File: config.mk
export PLATFORM = ihp-sg13g2
export DESIGN_NAME = fp_round_pack_pipe
export DESIGN_NICKNAME = d
export VERILOG_FILES = /design/src/rtl/fp_round_pack_pipe.sv
export SDC_FILE = /design/constraint.sdc
export NUM_CORES = 1
export LEC_CHECK = 0
export BUFFER_PORTS_ARGS = -buffer_cell sg13g2_buf_2
export CAP_MARGIN = 20
export CORE_MARGIN = 24
export CORE_UTILIZATION = 56
export CTS_BUF_LIST = sg13g2_buf_4 sg13g2_buf_8
export DETAILED_ROUTE_END_ITERATION = 16
export PLACE_DENSITY = 0.83
export SLEW_MARGIN = 20
export SYNTH_ARGS = -nofsm -noshare
export SYNTH_HDL_FRONTEND = slang
export SYNTH_SLANG_ARGS = --single-unit
File: constraint.sdc
create_clock -name clk -period 1.65 [get_ports clk]
set_input_delay 0.0825 -clock clk [delete_from_list [all_inputs] [get_ports clk]]
set_output_delay 0.0825 -clock clk [all_outputs]
set_load 0.01 [all_outputs]
File: src/rtl/fp_round_pack_pipe.sv
// fp_round_pack_pipe
// Two-stage round-and-pack back end for a floating-point multiplier.
// Stage A normalises the raw significand product. It extracts the stored
// fraction together with the guard and sticky bits. Stage B rounds the
// result (RNE or RTZ), resolves special operands and range exceptions, and
// registers the packed result and its flags. Both stages use a valid/ready
// handshake, so the block accepts one beat per cycle.
//
// Ports
//   clk, rst                    clock; asynchronous active-high reset
//   in_valid / in_ready         input handshake
//   in_sign, in_exp, in_man     product sign, signed biased exponent sum, raw significand product
//   in_nan, in_inf, in_zero     operand class tags
//   rnd_mode                    0 = round-nearest-even, 1 = round-toward-zero
//   out_valid / out_ready       output handshake
//   out_result                  packed {sign, exp, frac}
//   out_flags                   {nv, of, uf, nx} for the presented result
//   sticky_flags, flags_clr     accumulated flags and their synchronous clear
module fp_round_pack_pipe #(
  parameter int EXP_W = 8,
  parameter int MAN_W = 7,
  localparam int PROD_W = 2 * (MAN_W + 1),
  localparam int OUT_W = 1 + EXP_W + MAN_W
) (
  input  logic                 clk,
  input  logic                 rst,
  input  logic                 in_valid,
  output logic                 in_ready,
  input  logic                 in_sign,
  input  logic [EXP_W+1:0]     in_exp,
  input  logic [PROD_W-1:0]    in_man,
  input  logic                 in_nan,
  input  logic                 in_inf,
  input  logic                 in_zero,
  input  logic                 rnd_mode,
  output logic                 out_valid,
  input  logic                 out_ready,
  output logic [OUT_W-1:0]     out_result,
  output logic [3:0]           out_flags,
  output logic [3:0]           sticky_flags,
  input  logic                 flags_clr
);

  localparam logic [EXP_W+1:0] EXP_ONE  = {{(EXP_W+1){1'b0}}, 1'b1};
  localparam logic [EXP_W+1:0] EXP_ZERO = {(EXP_W+2){1'b0}};
  localparam logic [EXP_W+1:0] EXP_MAX  = {2'b00, {EXP_W{1'b1}}};

  // Stage A registers
  logic               a_valid_r;
  logic [MAN_W-1:0]   a_frac_r;
  logic               a_guard_r;
  logic               a_sticky_r;
  logic [EXP_W+1:0]   a_exp_r;
  logic               a_sign_r;
  logic               a_nan_r;
  logic               a_inf_r;
  logic               a_zero_r;
  logic               a_rtz_r;
  logic               live_r;

  logic               b_load_s;
  logic [PROD_W-1:0]  man_n_s;
  logic [EXP_W+1:0]   exp_n_s;
  logic [MAN_W:0]     frac_sum_s;
  logic [EXP_W+1:0]   exp_rd_s;
  logic               inc_s;
  logic [OUT_W-1:0]   res_s;
  logic [3:0]         flg_s;

  // Stage B advances whenever its slot is empty or being drained.
  // live_r holds in_ready low until the first clock edge after reset.
  assign b_load_s = !out_valid || out_ready;
  assign in_ready = live_r && (!a_valid_r || b_load_s);

  // Normalise: a product in [2,4) is shifted right by one binade via the exponent
  always_comb begin
    if (in_man[PROD_W-1]) begin
      man_n_s = in_man;
      exp_n_s = in_exp + EXP_ONE;
    end else begin
      man_n_s = {in_man[PROD_W-2:0], 1'b0};
      exp_n_s = in_exp;
    end
  end

  // Round and resolve specials; the earlier branches take precedence over the later ones
  always_comb begin
    inc_s      = !a_rtz_r && a_guard_r && (a_sticky_r || a_frac_r[0]);
    frac_sum_s = {1'b0, a_frac_r} + {{MAN_W{1'b0}}, inc_s};
    // A carry out of the fraction leaves the low bits zero, so only the exponent moves.
    exp_rd_s   = a_exp_r + {{(EXP_W+1){1'b0}}, frac_sum_s[MAN_W]};
    res_s      = {OUT_W{1'b0}};
    flg_s      = 4'b0000;
    if (a_nan_r || (a_inf_r && a_zero_r)) begin
      res_s = {1'b0, {EXP_W{1'b1}}, 1'b1, {(MAN_W-1){1'b0}}};
      flg_s = {a_inf_r && a_zero_r, 3'b000};
    end else if (a_inf_r) begin
      res_s = {a_sign_r, {EXP_W{1'b1}}, {MAN_W{1'b0}}};
    end else if (a_zero_r) begin
      res_s = {a_sign_r, {(EXP_W+MAN_W){1'b0}}};
    end else if ($signed(exp_rd_s) >= $signed(EXP_MAX)) begin
      flg_s = 4'b0101;
      if (a_rtz_r) begin
        res_s = {a_sign_r, {(EXP_W-1){1'b1}}, 1'b0, {MAN_W{1'b1}}};
      end else begin
        res_s = {a_sign_r, {EXP_W{1'b1}}, {MAN_W{1'b0}}};
      end
    end else if ($signed(exp_rd_s) <= $signed(EXP_ZERO)) begin
      res_s = {a_sign_r, {(EXP_W+MAN_W){1'b0}}};
      flg_s = 4'b0011;
    end else begin
      res_s = {a_sign_r, exp_rd_s[EXP_W-1:0], frac_sum_s[MAN_W-1:0]};
      flg_s = {3'b000, a_guard_r || a_sticky_r};
    end
  end

  // Stage A: capture normalised fields on input transfer, empty when drained
  always_ff @(posedge clk or posedge rst) begin
    if (rst) begin
      live_r     <= 1'b0;
      a_valid_r  <= 1'b0;
      a_frac_r   <= {MAN_W{1'b0}};
      a_guard_r  <= 1'b0;
      a_sticky_r <= 1'b0;
      a_exp_r    <= {(EXP_W+2){1'b0}};
      a_sign_r   <= 1'b0;
      a_nan_r    <= 1'b0;
      a_inf_r    <= 1'b0;
      a_zero_r   <= 1'b0;
      a_rtz_r    <= 1'b0;
    end else begin
      live_r <= 1'b1;
      if (in_ready) begin
        a_valid_r  <= in_valid;
        a_frac_r   <= man_n_s[PROD_W-2 -: MAN_W];
        a_guard_r  <= man_n_s[PROD_W-2-MAN_W];
        a_sticky_r <= |man_n_s[PROD_W-3-MAN_W:0];
        a_exp_r    <= exp_n_s;
        a_sign_r   <= in_sign;
        a_nan_r    <= in_nan;
        a_inf_r    <= in_inf;
        a_zero_r   <= in_zero;
        a_rtz_r    <= rnd_mode;
      end else begin
        a_valid_r <= a_valid_r;
      end
    end
  end

  // Stage B: register the packed result; hold it while the consumer stalls
  always_ff @(posedge clk or posedge rst) begin
    if (rst) begin
      out_valid  <= 1'b0;
      out_result <= {OUT_W{1'b0}};
      out_flags  <= 4'b0000;
    end else if (b_load_s) begin
      out_valid <= a_valid_r;
      if (a_valid_r) begin
        out_result <= res_s;
        out_flags  <= flg_s;
      end else begin
        out_result <= out_result;
        out_flags  <= out_flags;
      end
    end else begin
      out_valid <= out_valid;
    end
  end

  // Sticky flags: accumulate per transfer; a clear in the same cycle keeps only that transfer's flags
  always_ff @(posedge clk or posedge rst) begin
    if (rst) begin
      sticky_flags <= 4'b0000;
    end else if (out_valid && out_ready) begin
      if (flags_clr) begin
        sticky_flags <= out_flags;
      end else begin
        sticky_flags <= sticky_flags | out_flags;
      end
    end else if (flags_clr) begin
      sticky_flags <= 4'b0000;
    end else begin
      sticky_flags <= sticky_flags;
    end
  end

endmodule

=== Word-level counts from Yosys, hierarchy flattened ===
Cells that the tools add are included.

* Bits in registers: 51
* Output and inout port bits: 26
* Logic and storage cells: 53

* $add $sub $neg: 3
* $lt $le $gt $ge: 2
* Muxes and demuxes: 16
* Bitwise logic cells: 1
* Reduce and logical (&&, ||, !) cells: 16

{| class="wikitable"
|+ Operator list
! kind !! count
|-
| 2-to-1 mux 15 bit || 5
|-
| 2-to-1 mux 16 bit || 1
|-
| 2-to-1 mux 4 bit || 4
|-
| adder 10 x 1 -> 10 bit || 1
|-
| adder 10 x 1 -> 10 bit, second input constant || 1
|-
| >= comparator 10 x 9 -> 1 bit, second input constant || 1
|-
| <= comparator 10 x 1 -> 1 bit, second input constant || 1
|-
| 2-to-1 mux 10 bit || 1
|-
| 2-to-1 mux 3 bit || 3
|-
| adder 7 x 1 -> 8 bit || 1
|-
| 2-to-1 mux 8 bit || 1
|-
| OR reduction 7 bit || 1
|-
| logical AND 1 bit || 5
|-
| logical OR 1 bit || 5
|-
| OR 4 bit || 1
|-
| zero test 1 bit || 3
|-
| 2-to-1 mux 2 bit || 1
|-
| AND reduction 2 bit || 1
|-
| nonzero test 2 bit || 1
|}

=== Depth between registers and ports, before layout ===
Gate-level depths: netlist of run 1.

* Word-level depth: 11
* Mapped depth: 7
* Gate-level depth less buffers: 6

=== Worst setup path before layout of run 1 ===
OpenSTA, ideal clock, no wires.

* Path type: register to register
* Start: reg a_frac_r[1]
* End: reg out_result[14]
* Data arrival time: 1.382 ns
* Data required time: 1.512 ns
* Setup slack: 0.129 ns
* Cell stages (with the launch flop): 7
* Buffers on the path: 0
* Clock period less this slack: 1.521 ns
* Cell sequence: dfrbpq_1 > nand4_1 > nor4_2 > nand4_1 > or3_1 > a21o_1 > a221oi_1

* Word-level cells in the longest chain between the ends: 8

{| class="wikitable"
|+ RTL lines
! item !! RTL line !! RTL
|-
| start, declared || 50 || <nowiki>logic [MAN_W-1:0] a_frac_r;</nowiki>
|-
| start signal, assigned || 122 || <nowiki>a_frac_r <= {MAN_W{1'b0}};</nowiki>
|-
| start signal, assigned || 135 || <nowiki>a_frac_r <= man_n_s[PROD_W-2 -: MAN_W];</nowiki>
|-
| adder 7 x 1 -> 8 bit * || 89 || <nowiki>frac_sum_s = {1'b0, a_frac_r} + {{MAN_W{1'b0}}, inc_s};</nowiki>
|-
| adder 10 x 1 -> 10 bit * || 91 || <nowiki>exp_rd_s = a_exp_r + {{(EXP_W+1){1'b0}}, frac_sum_s[MAN_W]};</nowiki>
|-
| <= comparator 10 x 1 -> 1 bit || 108 || <nowiki>end else if ($signed(exp_rd_s) <= $signed(EXP_ZERO)) begin</nowiki>
|-
| 2-to-1 mux 15 bit || 108 ||
|-
| 2-to-1 mux 15 bit * || 101 || <nowiki>end else if ($signed(exp_rd_s) >= $signed(EXP_MAX)) begin</nowiki>
|-
| 2-to-1 mux 15 bit * || 99 || <nowiki>end else if (a_zero_r) begin</nowiki>
|-
| 2-to-1 mux 15 bit * || 97 || <nowiki>end else if (a_inf_r) begin</nowiki>
|-
| 2-to-1 mux 16 bit * || 94 || <nowiki>if (a_nan_r || (a_inf_r && a_zero_r)) begin</nowiki>
|-
| end signal, assigned || 154 || <nowiki>out_result <= {OUT_W{1'b0}};</nowiki>
|-
| end signal, assigned || 159 || <nowiki>out_result <= res_s;</nowiki>
|-
| end signal, assigned || 162 || <nowiki>out_result <= out_result;</nowiki>
|-
| end, declared || 38 || <nowiki>output logic [OUT_W-1:0] out_result,</nowiki>
|}

Every way passes the cells marked *; elsewhere a longest branch is shown, timed or not.
A chain may end at the register's enable or synchronous reset.

=== Final worst setup path of run 1 ===
* Start: reg a_frac_r[2]
* End: reg out_result[10]

The elaborated chain is that of the path after synthesis.

==> results of run 1 <==
==> power breakdown <==
part | internal (mW) | total [mW] | switching, mW
clock network | 0.210 | 0.465 | 0.255
logic | 0.229 | 0.487 | 0.258
registers | 1.92 | 2.03 | 0.109
total | 2.36 | 2.98 | 0.622
==> final timing paths <==
kind	start	to	slack (ns)	depth (start not counted)
min	flags_clr	sticky_flags[2]	0.03	2
min in group asynchronous	rst	out_flags[1]	0.20	2
max reg2reg	a_frac_r[2]	out_result[10]	0.11	8
min reg2reg	out_result[15]	out_result[15]	0.28	2
max in group asynchronous	rst	out_result[14]	1.00	4
max	a_frac_r[2]	out_result[10]	0.11	8
==> per-stage QoR <==
step                cells  setup slack (ns)  total power, mW  utilization (%)
floorplan             294             0.129             2.31                -
global placement      364             0.152             2.51             67.4
detailed placement    364            0.0691             2.54             67.4
CTS                   378            0.0538             3.00             69.3
global route          385           0.00331             3.12             70.2
finish                385             0.114             2.98             70.2
==> sequential cells by signal (all words and copies together), names as in the netlist <==
signal        count
a_inf_r           1
a_sign_r          1
a_frac_r          7
live_r            1
a_sticky_r        1
sticky_flags      4
a_exp_r          10
a_nan_r           1
a_valid_r         1
a_guard_r         1
a_zero_r          1
out_flags         4
out_valid         1
a_rtz_r           1
out_result       16
==> cells in the mapped netlist (all sizes together) (8+ instances only) <==
cell	instances
dfrbpq	51
xor2	9
nor2b	9
a221oi	8
o21ai	39
xnor2	14
buf	13
nand4	10
nand2	47
nor2	10
a21oi	18
inv	21
nand3	10
==> timing repair <==
item / 4_1_cts / 5_1_grt
setup buffers: 0 / 5
hold endpoints to repair: 0 / 2
hold buffers: 0 / 2
setup endpoints to repair: 0 / 10
==> per-layer routing <==
layer   global-route usage (%)  share of wire (%)  up-vias
Metal5                       0                  0        -
Metal4                   0.258                2.0        0
Metal3                    9.93                 46       19
Metal2                    14.7                 52     1000
Metal1                       -                  -     1231
==> critical path: stages (launching register included) <==
cell and delay, ns:
sg13g2_dfrbpq_1 0.24, sg13g2_nand4_1 0.14, sg13g2_buf_2 0.13, sg13g2_nor4_2 0.24
sg13g2_buf_1 0.18, sg13g2_nand4_1 0.16, sg13g2_xnor2_1 0.10, sg13g2_nand2_1 0.06
sg13g2_a221oi_1 0.16
==> cell families (layout without fill, tap and decap cells) <==
kind of cell              count (synthesis)  count (layout)  synth area share [%]
muxes                                     6               6                  2.27
xor gates and xnor gates                 23              23                  6.95
buffers and inverters                    34             125                  4.34
DFF                                      51              51                  52.0
other                                     1               1                 0.151
AOI/OAI and AO/OA                        67              67                  13.7
and+or+nand+nor                         112             112                  20.6
==> area by class of cell <==
cell class / count / area [um^2] / share of cell area, %
timing repair buffer: 90 / 787 / 13.9
inverter: 21 / 114 / 2.02
multi-input combinational: 208 / 2090 / 37.0
tie: 1 / 7.26 / 0.128
sequential: 51 / 2500 / 44.2
clock buffer: 9 / 131 / 2.31
clock inverter: 5 / 27.2 / 0.481
==> results.md, run 1 <==
* Outcome: finished, final reports clean
* Setup repair after global routing missed its margin: false
* Max-cap viol count at 0
* Total global-route track usage at 6.09%
* Number of global-route vias before repair at 2,265
* Max IR drop VDD at 4.83 mV
* Predominant post-synthesis flop cell: sg13g2_dfrbpq_1
* Final Critical Period at 1.54 ns
* Number of clock sinks at 51
* Setup crit start kind: flip-flop
* Slew Limit Headroom at 88.0%
* Clock transition at the registers of the reported paths at 0.05 ns
* TritonCTS clock tree: done
* Number of fill cells at 407
* Number of antenna violations at the first check in global routing at 0
* Synth Register Bits at 51
* Worst Path Arrival at 1.62 ns
* Area enclosed by the die boundary at 19,800 um^2
* Post-synthesis area per instance at 16.3 um^2
* Routability Congestion at 0.546
* Routed wire per std cell at 22.8 um
* Peak fanout along the critical path at 6
* Yosys top cell area share at 52.0%
* Total number of yosys warnings at 1
* Total inserted antenna cells at 0
* Critical path class: flip-flop to flip-flop
* DR pass1 iterations at 4
* Maximum clock insertion buffer count at 2
* Share of post-route cells with drive strength above 1 at 19.5%
* Kind of end point of the critical path: flip-flop
* Ranking of synthesized cells by area: sg13g2_dfrbpq_1 52%, sg13g2_o21ai_1 7.4%, sg13g2_nand2_1 7.1%
* Area added between synthesis and finish at 17.7%
* Final Hold Fails at 0
* Setup Viol. Count Final at 0
* Post-route standard cell area excluding fillers at 5660 um^2
* Setup Total Neg Slack at 0 ns
* Type of the most critical hold path: input pin to flip-flop
* Final-layout worst hold slack at 0.0273 ns
* Most frequent cells in the layout: 64 x sg13g2_buf_2, 51 x sg13g2_dfrbpq_1, 47 x sg13g2_nand2_1
* Number of instances in the synthesized netlist at 294
* Die Ht at 141 um
* Number of pins with negative max-slew slack in the final report at 0
* Number of nets produced by synthesis at 330
* Final layout net count at 418
* Most area-hungry cell type in the Yosys netlist: sg13g2_dfrbpq_1
* Period utilization at 93.1%
* Worst clock skew at 0.00643 ns
* Metal4 wirelength from detailed routing at 178 um
* DRC marker count from the first detailed-route iteration at 128
* Clk Latency, worst-skew pair at 0.23 ns
* Critical path data required time at 1.73 ns
* Slew of the pin with the lowest slew margin at 0.301 ns
* Number of top-level pins at 62
* Wire length on Metal2 at 4530 um
* Post-detailed-route DRC marker count at 0
* Power Dens Cells at 527 nW/um^2
* Pin count of the biggest net entering global routing at 9
* Detailed-route vias per instance at 5.84
* Fmax at 651 MHz
* Placed cell areas at 5430 um^2
* Total routed wirelength at 8780 um
* Initial Util at 59.7%
* Number of cells upsized or downsized after cts at 0
* Number of buffers created by CTS at 9
* Total global routing overflow at 0
* Floorplan row count at 23
* Antenna Nets Post-Route at 0
* Metal3 Routed Length at 4070 um
* Clock H-tree levels at 3
* Pleak at 179 nW
* Post-synthesis instance area at 4810 um^2
* Tap cell count at 0
* Sequential fraction of the synthesis area at 52.0%
* Library cell used as clock root buffer: sg13g2_buf_4
* I/O Buffers at 61
* Max-fanout violation count at 0
* Via count at 2,250
* First-pass GRT wire length at 13,700 um
* Core Area at 8050 um^2
* Half-perimeter wire length after detailed placement at 7190 um
* Count of cell types in the netlist at 26
* Leading cell type in the layout, fill and taps excluded: sg13g2_buf_2
* Die width at 141 um
(Power assumes the default switching activity.)
==> run 2: changes to the inputs <==
Settings changed: PLACE_DENSITY 0.83 to unset, PLACE_DENSITY_LB_ADDON set to 0.05.
==> run 2 against run 1 <==
Effect of this change:
- routed wire length up 2.0%
- die area unchanged
- cell count up 0.26%
- clock skew down 0.0038 ns
- non-clock buffer count up 1
- critical endpoint is now out_result[11]
- largest cell class unchanged
==> results.md, run 2 (synthesis results as in run 1) <==
* Outcome: finished, final reports clean (unchanged)
* Total global routing overflow at 0 (unchanged)
* Worst reg2reg startpoint: a_frac_r[2] (unchanged)
* Biggest cell delay along the critical path at 0.24 ns (about the same)
* Power share of the combinational group at 16.4% (was 16.3%)
* Number of clock sinks at 51 (unchanged)
* Most frequent cells in the layout: 62 x sg13g2_buf_2, 51 x sg13g2_dfrbpq_1, 47 x sg13g2_nand2_1 (was 64 x sg13g2_buf_2, 51 x sg13g2_dfrbpq_1, 47 x sg13g2_nand2_1)
* Register with the most flip-flops: out_result (unchanged)
* Core Area at 8050 um^2 (unchanged)
* Peak fanout along the critical path at 7 (was 6)
* Setup crit start kind: flip-flop (unchanged)
* Antenna Nets Post-Route at 0 (unchanged)
* Critical path data required time at 1.73 ns (about the same)
* Post-detailed-route DRC marker count at 0 (unchanged)
* Period utilization at 92.8% (was 93.1%)
* Half-perimeter wire length after detailed placement at 7180 um (was 7190 um)
* Number of global-route vias before repair at 2,334 (was 2,265)
* Fraction of the core area covered by cells at the end of the flow at 70.5% (was 70.2%)
* Pin count of the biggest net entering global routing at 9 (unchanged)
* Number of pins with negative max-slew slack in the final report at 0 (unchanged)
* Total routed wirelength at 8960 um (was 8780 um)
* Kind of end point of the critical path: flip-flop (unchanged)
* Number of flip-flops under the largest register name at 16 (unchanged)
* Fmax at 653 MHz (was 651 MHz)
* Routability Congestion at 0.539 (was 0.546)
* Area enclosed by the die boundary at 19,800 um^2 (unchanged)
* Slew Limit Headroom at 90.8% (was 88.0%)
* First-pass GRT wire length at 13,900 um (was 13,700 um)
* Clock H-tree levels at 3 (unchanged)
* Area used by sequential logic in the layout at 2500 um^2 (unchanged)
* Number of buffers created by CTS at 9 (unchanged)
* Die width at 141 um (unchanged)
* Share of post-route cells with drive strength above 1 at 19.2% (was 19.5%)
* Internal power summed over all cells at 2.36 mW (about the same)
* Maximum clock insertion buffer count at 2 (unchanged)
* Max-cap viol count at 0 (unchanged)
* Leading cell type in the layout, fill and taps excluded: sg13g2_buf_2 (unchanged)
* Final layout net count at 419 (was 418)
* Setup Viol. Count Final at 0 (unchanged)
* Setup repair after global routing missed its margin: false (unchanged)
* Switching power at 0.627 mW (was 0.622 mW)
* Setup Total Neg Slack at 0 ns (unchanged)
* Max-fanout violation count at 0 (unchanged)
* Max IR drop VDD at 6.91 mV (was 4.83 mV)
* Critical path class: flip-flop to flip-flop (unchanged)
* Routed wire per std cell at 23.2 um (was 22.8 um)
* Final Hold Fails at 0 (unchanged)
* Worst clock skew at 0.00261 ns (was 0.00643 ns)
* Number of top-level pins at 62 (unchanged)
* I/O Buffers at 61 (unchanged)
* Final-layout worst hold slack at 0.0199 ns (was 0.0273 ns)
* Floorplan row count at 23 (unchanged)
* Worst Path Arrival at 1.61 ns (was 1.62 ns)
* Portion of total power attributed to sequential cells at 67.9% (was 68.1%)
* Cell with the biggest individual delay on the critical path: sg13g2_dfrbpq_1 (unchanged)
* Power Dens Cells at 526 nW/um^2 (was 527 nW/um^2)
* Area of the multi-input gates at 2090 um^2 (unchanged)
* Sum of buffers and inverters on the critical path at 1 (was 2)
* Critical path, cell by cell: nand4_1 > buf_4 > or4_1 > a221oi_1 > nand2_1 > and2_1 > a221oi_1 (was nand4_1 > buf_2 > nor4_2 > buf_1 > nand4_1 > xnor2_1 > nand2_1 > a221oi_1)
* DR pass1 iterations at 4 (unchanged)
* Die Ht at 141 um (unchanged)
* Clk Latency, worst-skew pair at 0.23 ns (about the same)
* Fraction of power spent switching nets at 21.0% (was 20.9%)
* Clock transition at the registers of the reported paths at 0.05 ns (about the same)
* Slew of the pin with the lowest slew margin at 0.230 ns (was 0.301 ns)
* Largest registers: out_result x16, a_exp_r x10, a_frac_r x7 (unchanged)
* CP delay by family, top: simple AND/OR/NAND/NOR gates (unchanged)
* Detailed-route vias per instance at 5.72 (was 5.84)
* Final Critical Period at 1.53 ns (was 1.54 ns)
* Library cell used as clock root buffer: sg13g2_buf_4 (unchanged)
* Number of fill cells at 399 (was 407)
* Launch point of the worst hold path: flags_clr (unchanged)
* Start point of the critical path: a_frac_r[2] (unchanged)
* Tap cell count at 0 (unchanged)
* Crit-path most repeated cell: sg13g2_a221oi_1 (was sg13g2_nand4_1)
* Number of antenna violations at the first check in global routing at 0 (unchanged)
* Pleak at 176 nW (was 179 nW)
* Placement-stage worst setup slack at 0.0717 ns (was 0.0691 ns)
* Initial Util at 59.7% (unchanged)
* Total global-route track usage at 6.17% (was 6.09%)
* Area added between synthesis and finish at 18.1% (was 17.7%)
* Type of the most critical hold path: input pin to flip-flop (unchanged)
* Worst-case setup margin in the final layout at 0.118 ns (was 0.114 ns)
* Total inserted antenna cells at 0 (unchanged)
* Clock power frac at 15.7% (was 15.6%)
* TritonCTS clock tree: done (unchanged)
* Via count at 2,206 (was 2,250)
* DRC marker count from the first detailed-route iteration at 126 (was 128)
[run 2: changes by cell type in the layout (fill, tap and decap cells not counted), sizes merged]
cell	change
dlygate4sd3	+1
[run 2: cell type report]
class                      count  area share, %
sequential                    51           44.0
inverter                      21           2.01
tie                            1          0.128
clock buffer                   9           2.30
clock inverter                 5          0.479
multi-input combinational    208           36.8
timing repair buffer          91           14.2
[run 2: metal layers]
layer,vias up,wire [um],GRT usage [%]
Metal1,1227,-,-
Metal2,961,4700,14.9
Metal3,16,4180,10.3
Metal4,2,70,0
Metal5,-,3,0
[run 2: path summary, 6_finish.rpt]
kind | to | slack, ns | cells past startpoint
worst max-delay path | out_result[11] | 0.12 | 7
worst min-delay path | sticky_flags[2] | 0.02 | 2
worst max register to register | out_result[11] | 0.12 | 7
worst min register to register | out_result[15] | 0.29 | 2
max in group asynchronous | a_rtz_r | 0.98 | 4
min in group asynchronous | a_valid_r | 0.13 | 2
[run 2: timing repair]
item                       CTS  global route
resized for setup            0             1
setup endpoints to repair    0             7
hold buffers                 0             3
setup buffers                0             1
hold endpoints to repair     0             3
[run 2: worst reg2reg max path, delay by kind of cell, from the launching register on]
kind / cells / stage delay [ns]
AOI/OAI and AO/OA: 2 / 0.36
and+or+nand+nor: 4 / 0.68
buffers and inverters: 1 / 0.12
DFF: 1 / 0.24
[run 2: metrics by stage]
| step | total power [mW] | cell area (um^2) | cells |
|---|---|---|---|
| final | 2.99 | 5680 | 386 |
| after CTS | 3.01 | 5610 | 382 |
| after floorplan | 2.31 | 4810 | 294 |
| after detailed placement | 2.54 | 5450 | 368 |
| after global routing | 3.12 | 5680 | 386 |
| after global placement | 2.52 | 5450 | 368 |
[run 2: power groups by stage]
stage / sequential, mW / combinational [mW] / clock, mW
finish: 2.03 / 0.488 / 0.469
global route: 2.05 / 0.546 / 0.527
CTS: 2.03 / 0.491 / 0.484
detailed placement: 2.05 / 0.490 / 0
global placement: 2.04 / 0.476 / 0
floorplan: 2.05 / 0.260 / 0
==> run 3: changes to the inputs <==
Clock period 1.65 ns to 1.6 ns, I/O delays scaled along.
==> run 3 against run 2 <==
Effect of this change:
- final area barely moved
- die area did not move
- critical endpoint is now out_result[12]
- worst hold slack got worse by 0.0070 ns
- register-to-register slack improved by 0.02 ns
- clock power rose by 1%
- sequential share of layout area barely moved
- setup slack improved by 0.025 ns
- highest routed layer is now Metal4
==> results.md, run 3 (synthesis results as in run 1) <==
* Critical path, cell by cell: nand4_1 > buf_1 > nor4_2 > buf_1 > nand4_1 > xnor2_1 > nand2_1 > a221oi_1 (was nand4_1 > buf_4 > or4_1 > a221oi_1 > nand2_1 > and2_1 > a221oi_1)
* Metal4 wirelength from detailed routing at 59 um (was 70 um)
* Final Hold Fails at 0 (unchanged)
* Number of antenna violations at the first check in global routing at 0 (unchanged)
* Worst clock skew at 0.00340 ns (was 0.00261 ns)
* Clock power frac at 15.5% (was 15.7%)
* Total global routing overflow at 0 (unchanged)
* Kind of end point of the critical path: flip-flop (unchanged)
* Initial Util at 59.7% (unchanged)
* Total global-route track usage at 6.08% (was 6.17%)
* Fmax at 686 MHz (was 653 MHz)
* Portion of total power attributed to sequential cells at 68.2% (was 67.9%)
* Setup Viol. Count Final at 0 (unchanged)
* Worst-case reg-to-reg path depth at 8 (was 7)
* R2R Path End: out_result[12] (was out_result[11])
* Metal2 Resource Use GR at 14.6% (was 14.9%)
* Slew of the pin with the lowest slew margin at 0.220 ns (was 0.230 ns)
* Worst setup path end: out_result[12] (was out_result[11])
* Clock H-tree levels at 3 (unchanged)
* Max-cap viol count at 0 (unchanged)
* Number of fill cells at 393 (was 399)
* Switching power at 0.627 mW (about the same)
* Number of top-level pins at 62 (unchanged)
* Type of the most critical hold path: input pin to flip-flop (unchanged)
* Number of flip-flops under the largest register name at 16 (unchanged)
* Clock transition at the registers of the reported paths at 0.05 ns (about the same)
* Total routed wirelength at 8580 um (was 8960 um)
* Pin count of the biggest net entering global routing at 9 (unchanged)
* Slew Limit Headroom at 91.2% (was 90.8%)
* Critical path data required time at 1.69 ns (was 1.73 ns)
* Routed wire per std cell at 22.3 um (was 23.2 um)
* Antenna Nets Post-Route at 0 (unchanged)
* Share of post-route cells with drive strength above 1 at 19.5% (was 19.2%)
* Setup repair after global routing missed its margin: false (unchanged)
* Pleak at 177 nW (was 176 nW)
* Final layout net count at 418 (was 419)
* Number of clock sinks at 51 (unchanged)
* TritonCTS clock tree: done (unchanged)
* Worst reg2reg startpoint: a_frac_r[2] (unchanged)
* Half-perimeter wire length after detailed placement at 7010 um (was 7180 um)
* Setup Total Neg Slack at 0 ns (unchanged)
* Period utilization at 91.1% (was 92.8%)
* Largest registers: out_result x16, a_exp_r x10, a_frac_r x7 (unchanged)
* Library cell used as clock root buffer: sg13g2_buf_4 (unchanged)
* Die Ht at 141 um (unchanged)
* Power Dens Cells at 540 nW/um^2 (was 526 nW/um^2)
* Metal3 Routed Length at 4060 um (was 4180 um)
* I/O Buffers at 61 (unchanged)
* Tap cell count at 0 (unchanged)
* Cell with the biggest individual delay on the critical path: sg13g2_dfrbpq_1 (unchanged)
* Via count at 2,194 (was 2,206)
* Final Critical Period at 1.46 ns (was 1.53 ns)
* First-pass GRT wire length at 13,700 um (was 13,900 um)
* Peak fanout along the critical path at 6 (was 7)
* Metal4 Resource Use GR at 0% (unchanged)
* Most frequent cells in the layout: 62 x sg13g2_buf_2, 51 x sg13g2_dfrbpq_1, 47 x sg13g2_nand2_1 (unchanged)
* DRC marker count from the first detailed-route iteration at 97 (was 126)
* Core Area at 8050 um^2 (unchanged)
* Area enclosed by the die boundary at 19,800 um^2 (unchanged)
* Top Usage Layer GRT: Metal2 (unchanged)
* Register with the most flip-flops: out_result (unchanged)
* Biggest cell delay along the critical path at 0.23 ns (was 0.24 ns)
* Fraction of power spent switching nets at 20.5% (was 21.0%)
* Clk Latency, worst-skew pair at 0.23 ns (about the same)
* Setup crit start kind: flip-flop (unchanged)
* Area added between synthesis and finish at 18.0% (was 18.1%)
* Internal power summed over all cells at 2.44 mW (was 2.36 mW)
* Worst Path Arrival at 1.55 ns (was 1.61 ns)
* Start point of the critical path: a_frac_r[2] (unchanged)
* GR Layer Usage Metal3 at 10.2% (was 10.3%)
* Post-detailed-route DRC marker count at 0 (unchanged)
* Area of the multi-input gates at 2090 um^2 (about the same)
* Number of global-route vias before repair at 2,314 (was 2,334)
* Detailed-route vias per instance at 5.70 (was 5.72)
* Max IR drop VDD at 3.44 mV (was 6.91 mV)
* Wire length on Metal2 at 4460 um (was 4700 um)
* Maximum clock insertion buffer count at 2 (unchanged)
* Power consumption at 3.06 mW (was 2.99 mW)
* Power share of the combinational group at 16.3% (was 16.4%)
* Max-fanout violation count at 0 (unchanged)
* Outcome: finished, final reports clean (unchanged)
* DR pass1 iterations at 4 (unchanged)
* Number of pins with negative max-slew slack in the final report at 0 (unchanged)
* Leading cell type in the layout, fill and taps excluded: sg13g2_buf_2 (unchanged)
* Die width at 141 um (unchanged)
* Critical path class: flip-flop to flip-flop (unchanged)
* Worst reg-to-reg setup slack at 0.14 ns (was 0.12 ns)
* Total inserted antenna cells at 0 (unchanged)
* Area used by sequential logic in the layout at 2500 um^2 (unchanged)
* Number of buffers created by CTS at 9 (unchanged)
* Routability Congestion at 0.540 (was 0.539)
* Floorplan row count at 23 (unchanged)
## run 3: how the worst min path moves through the flow
stage	cells after the start	start	endpoint
6_report	3	rnd_mode	a_rtz_r
3_5_place_dp	3	in_valid	a_valid_r
2_1_floorplan	1	flags_clr	sticky_flags[0]
4_1_cts	3	in_zero	a_zero_r
5_1_grt	3	rnd_mode	a_rtz_r
3_3_place_gp	3	in_valid	a_valid_r
## run 3: metal layers
layer,part of all wire (%),up-vias
Metal2,52,951
Metal4,0.69,0
Metal1,-,1230
Metal3,47,13
Metal5,0,-
## run 3: repair_timing
action / CTS / global route
hold endpoints to repair: 1 / 1
setup buffers: 0 / 1
gates resized for setup: 0 / 1
setup endpoints to repair: 0 / 7
hold buffers: 1 / 1
## run 3: critical path: cells and delay by family, from the launching register on
kind / cells / cell delay, ns
compound gates: 1 / 0.14
xor+xnor: 1 / 0.10
flops: 1 / 0.23
simple gates: 4 / 0.54
buf+inv: 2 / 0.31
## run 3: final cells by class
class                   instances  share of cell area, %
multi-input cells             208                   36.9
repair buffers                 90                   14.1
flip-flops and latches         51                   44.0
clock buffers                   9                   2.30
clock inverters                 5                  0.480
inverters                      21                   2.02
tie cells                       1                  0.128
## run 3: per-stage QoR
| stage | worst slack (ns) | hold WS [ns] | std cells | util [%] | cell area, um^2 |
|---|---|---|---|---|---|
| 4_1_cts | 0.0944 | 0.00233 | 383 | 70.1 | 5650 |
| 6_report | 0.143 | 0.0129 | 385 | 70.4 | 5670 |
| 2_1_floorplan | 0.0793 | 0.154 | 294 | - | 4810 |
| 5_1_grt | 0.0119 | 0.00159 | 385 | 70.4 | 5670 |
| 3_3_place_gp | 0.165 | 0.242 | 368 | 67.9 | 5470 |
| 3_5_place_dp | 0.113 | 0.246 | 368 | 67.9 | 5470 |
## run 3: power groups by stage
stage | clock (mW) | sequential (mW) | combinational [mW]
6_report | 0.474 | 2.09 | 0.499
5_1_grt | 0.540 | 2.11 | 0.560
4_1_cts | 0.489 | 2.09 | 0.506
3_5_place_dp | 0 | 2.11 | 0.503
3_3_place_gp | 0 | 2.11 | 0.493
2_1_floorplan | 0 | 2.11 | 0.268
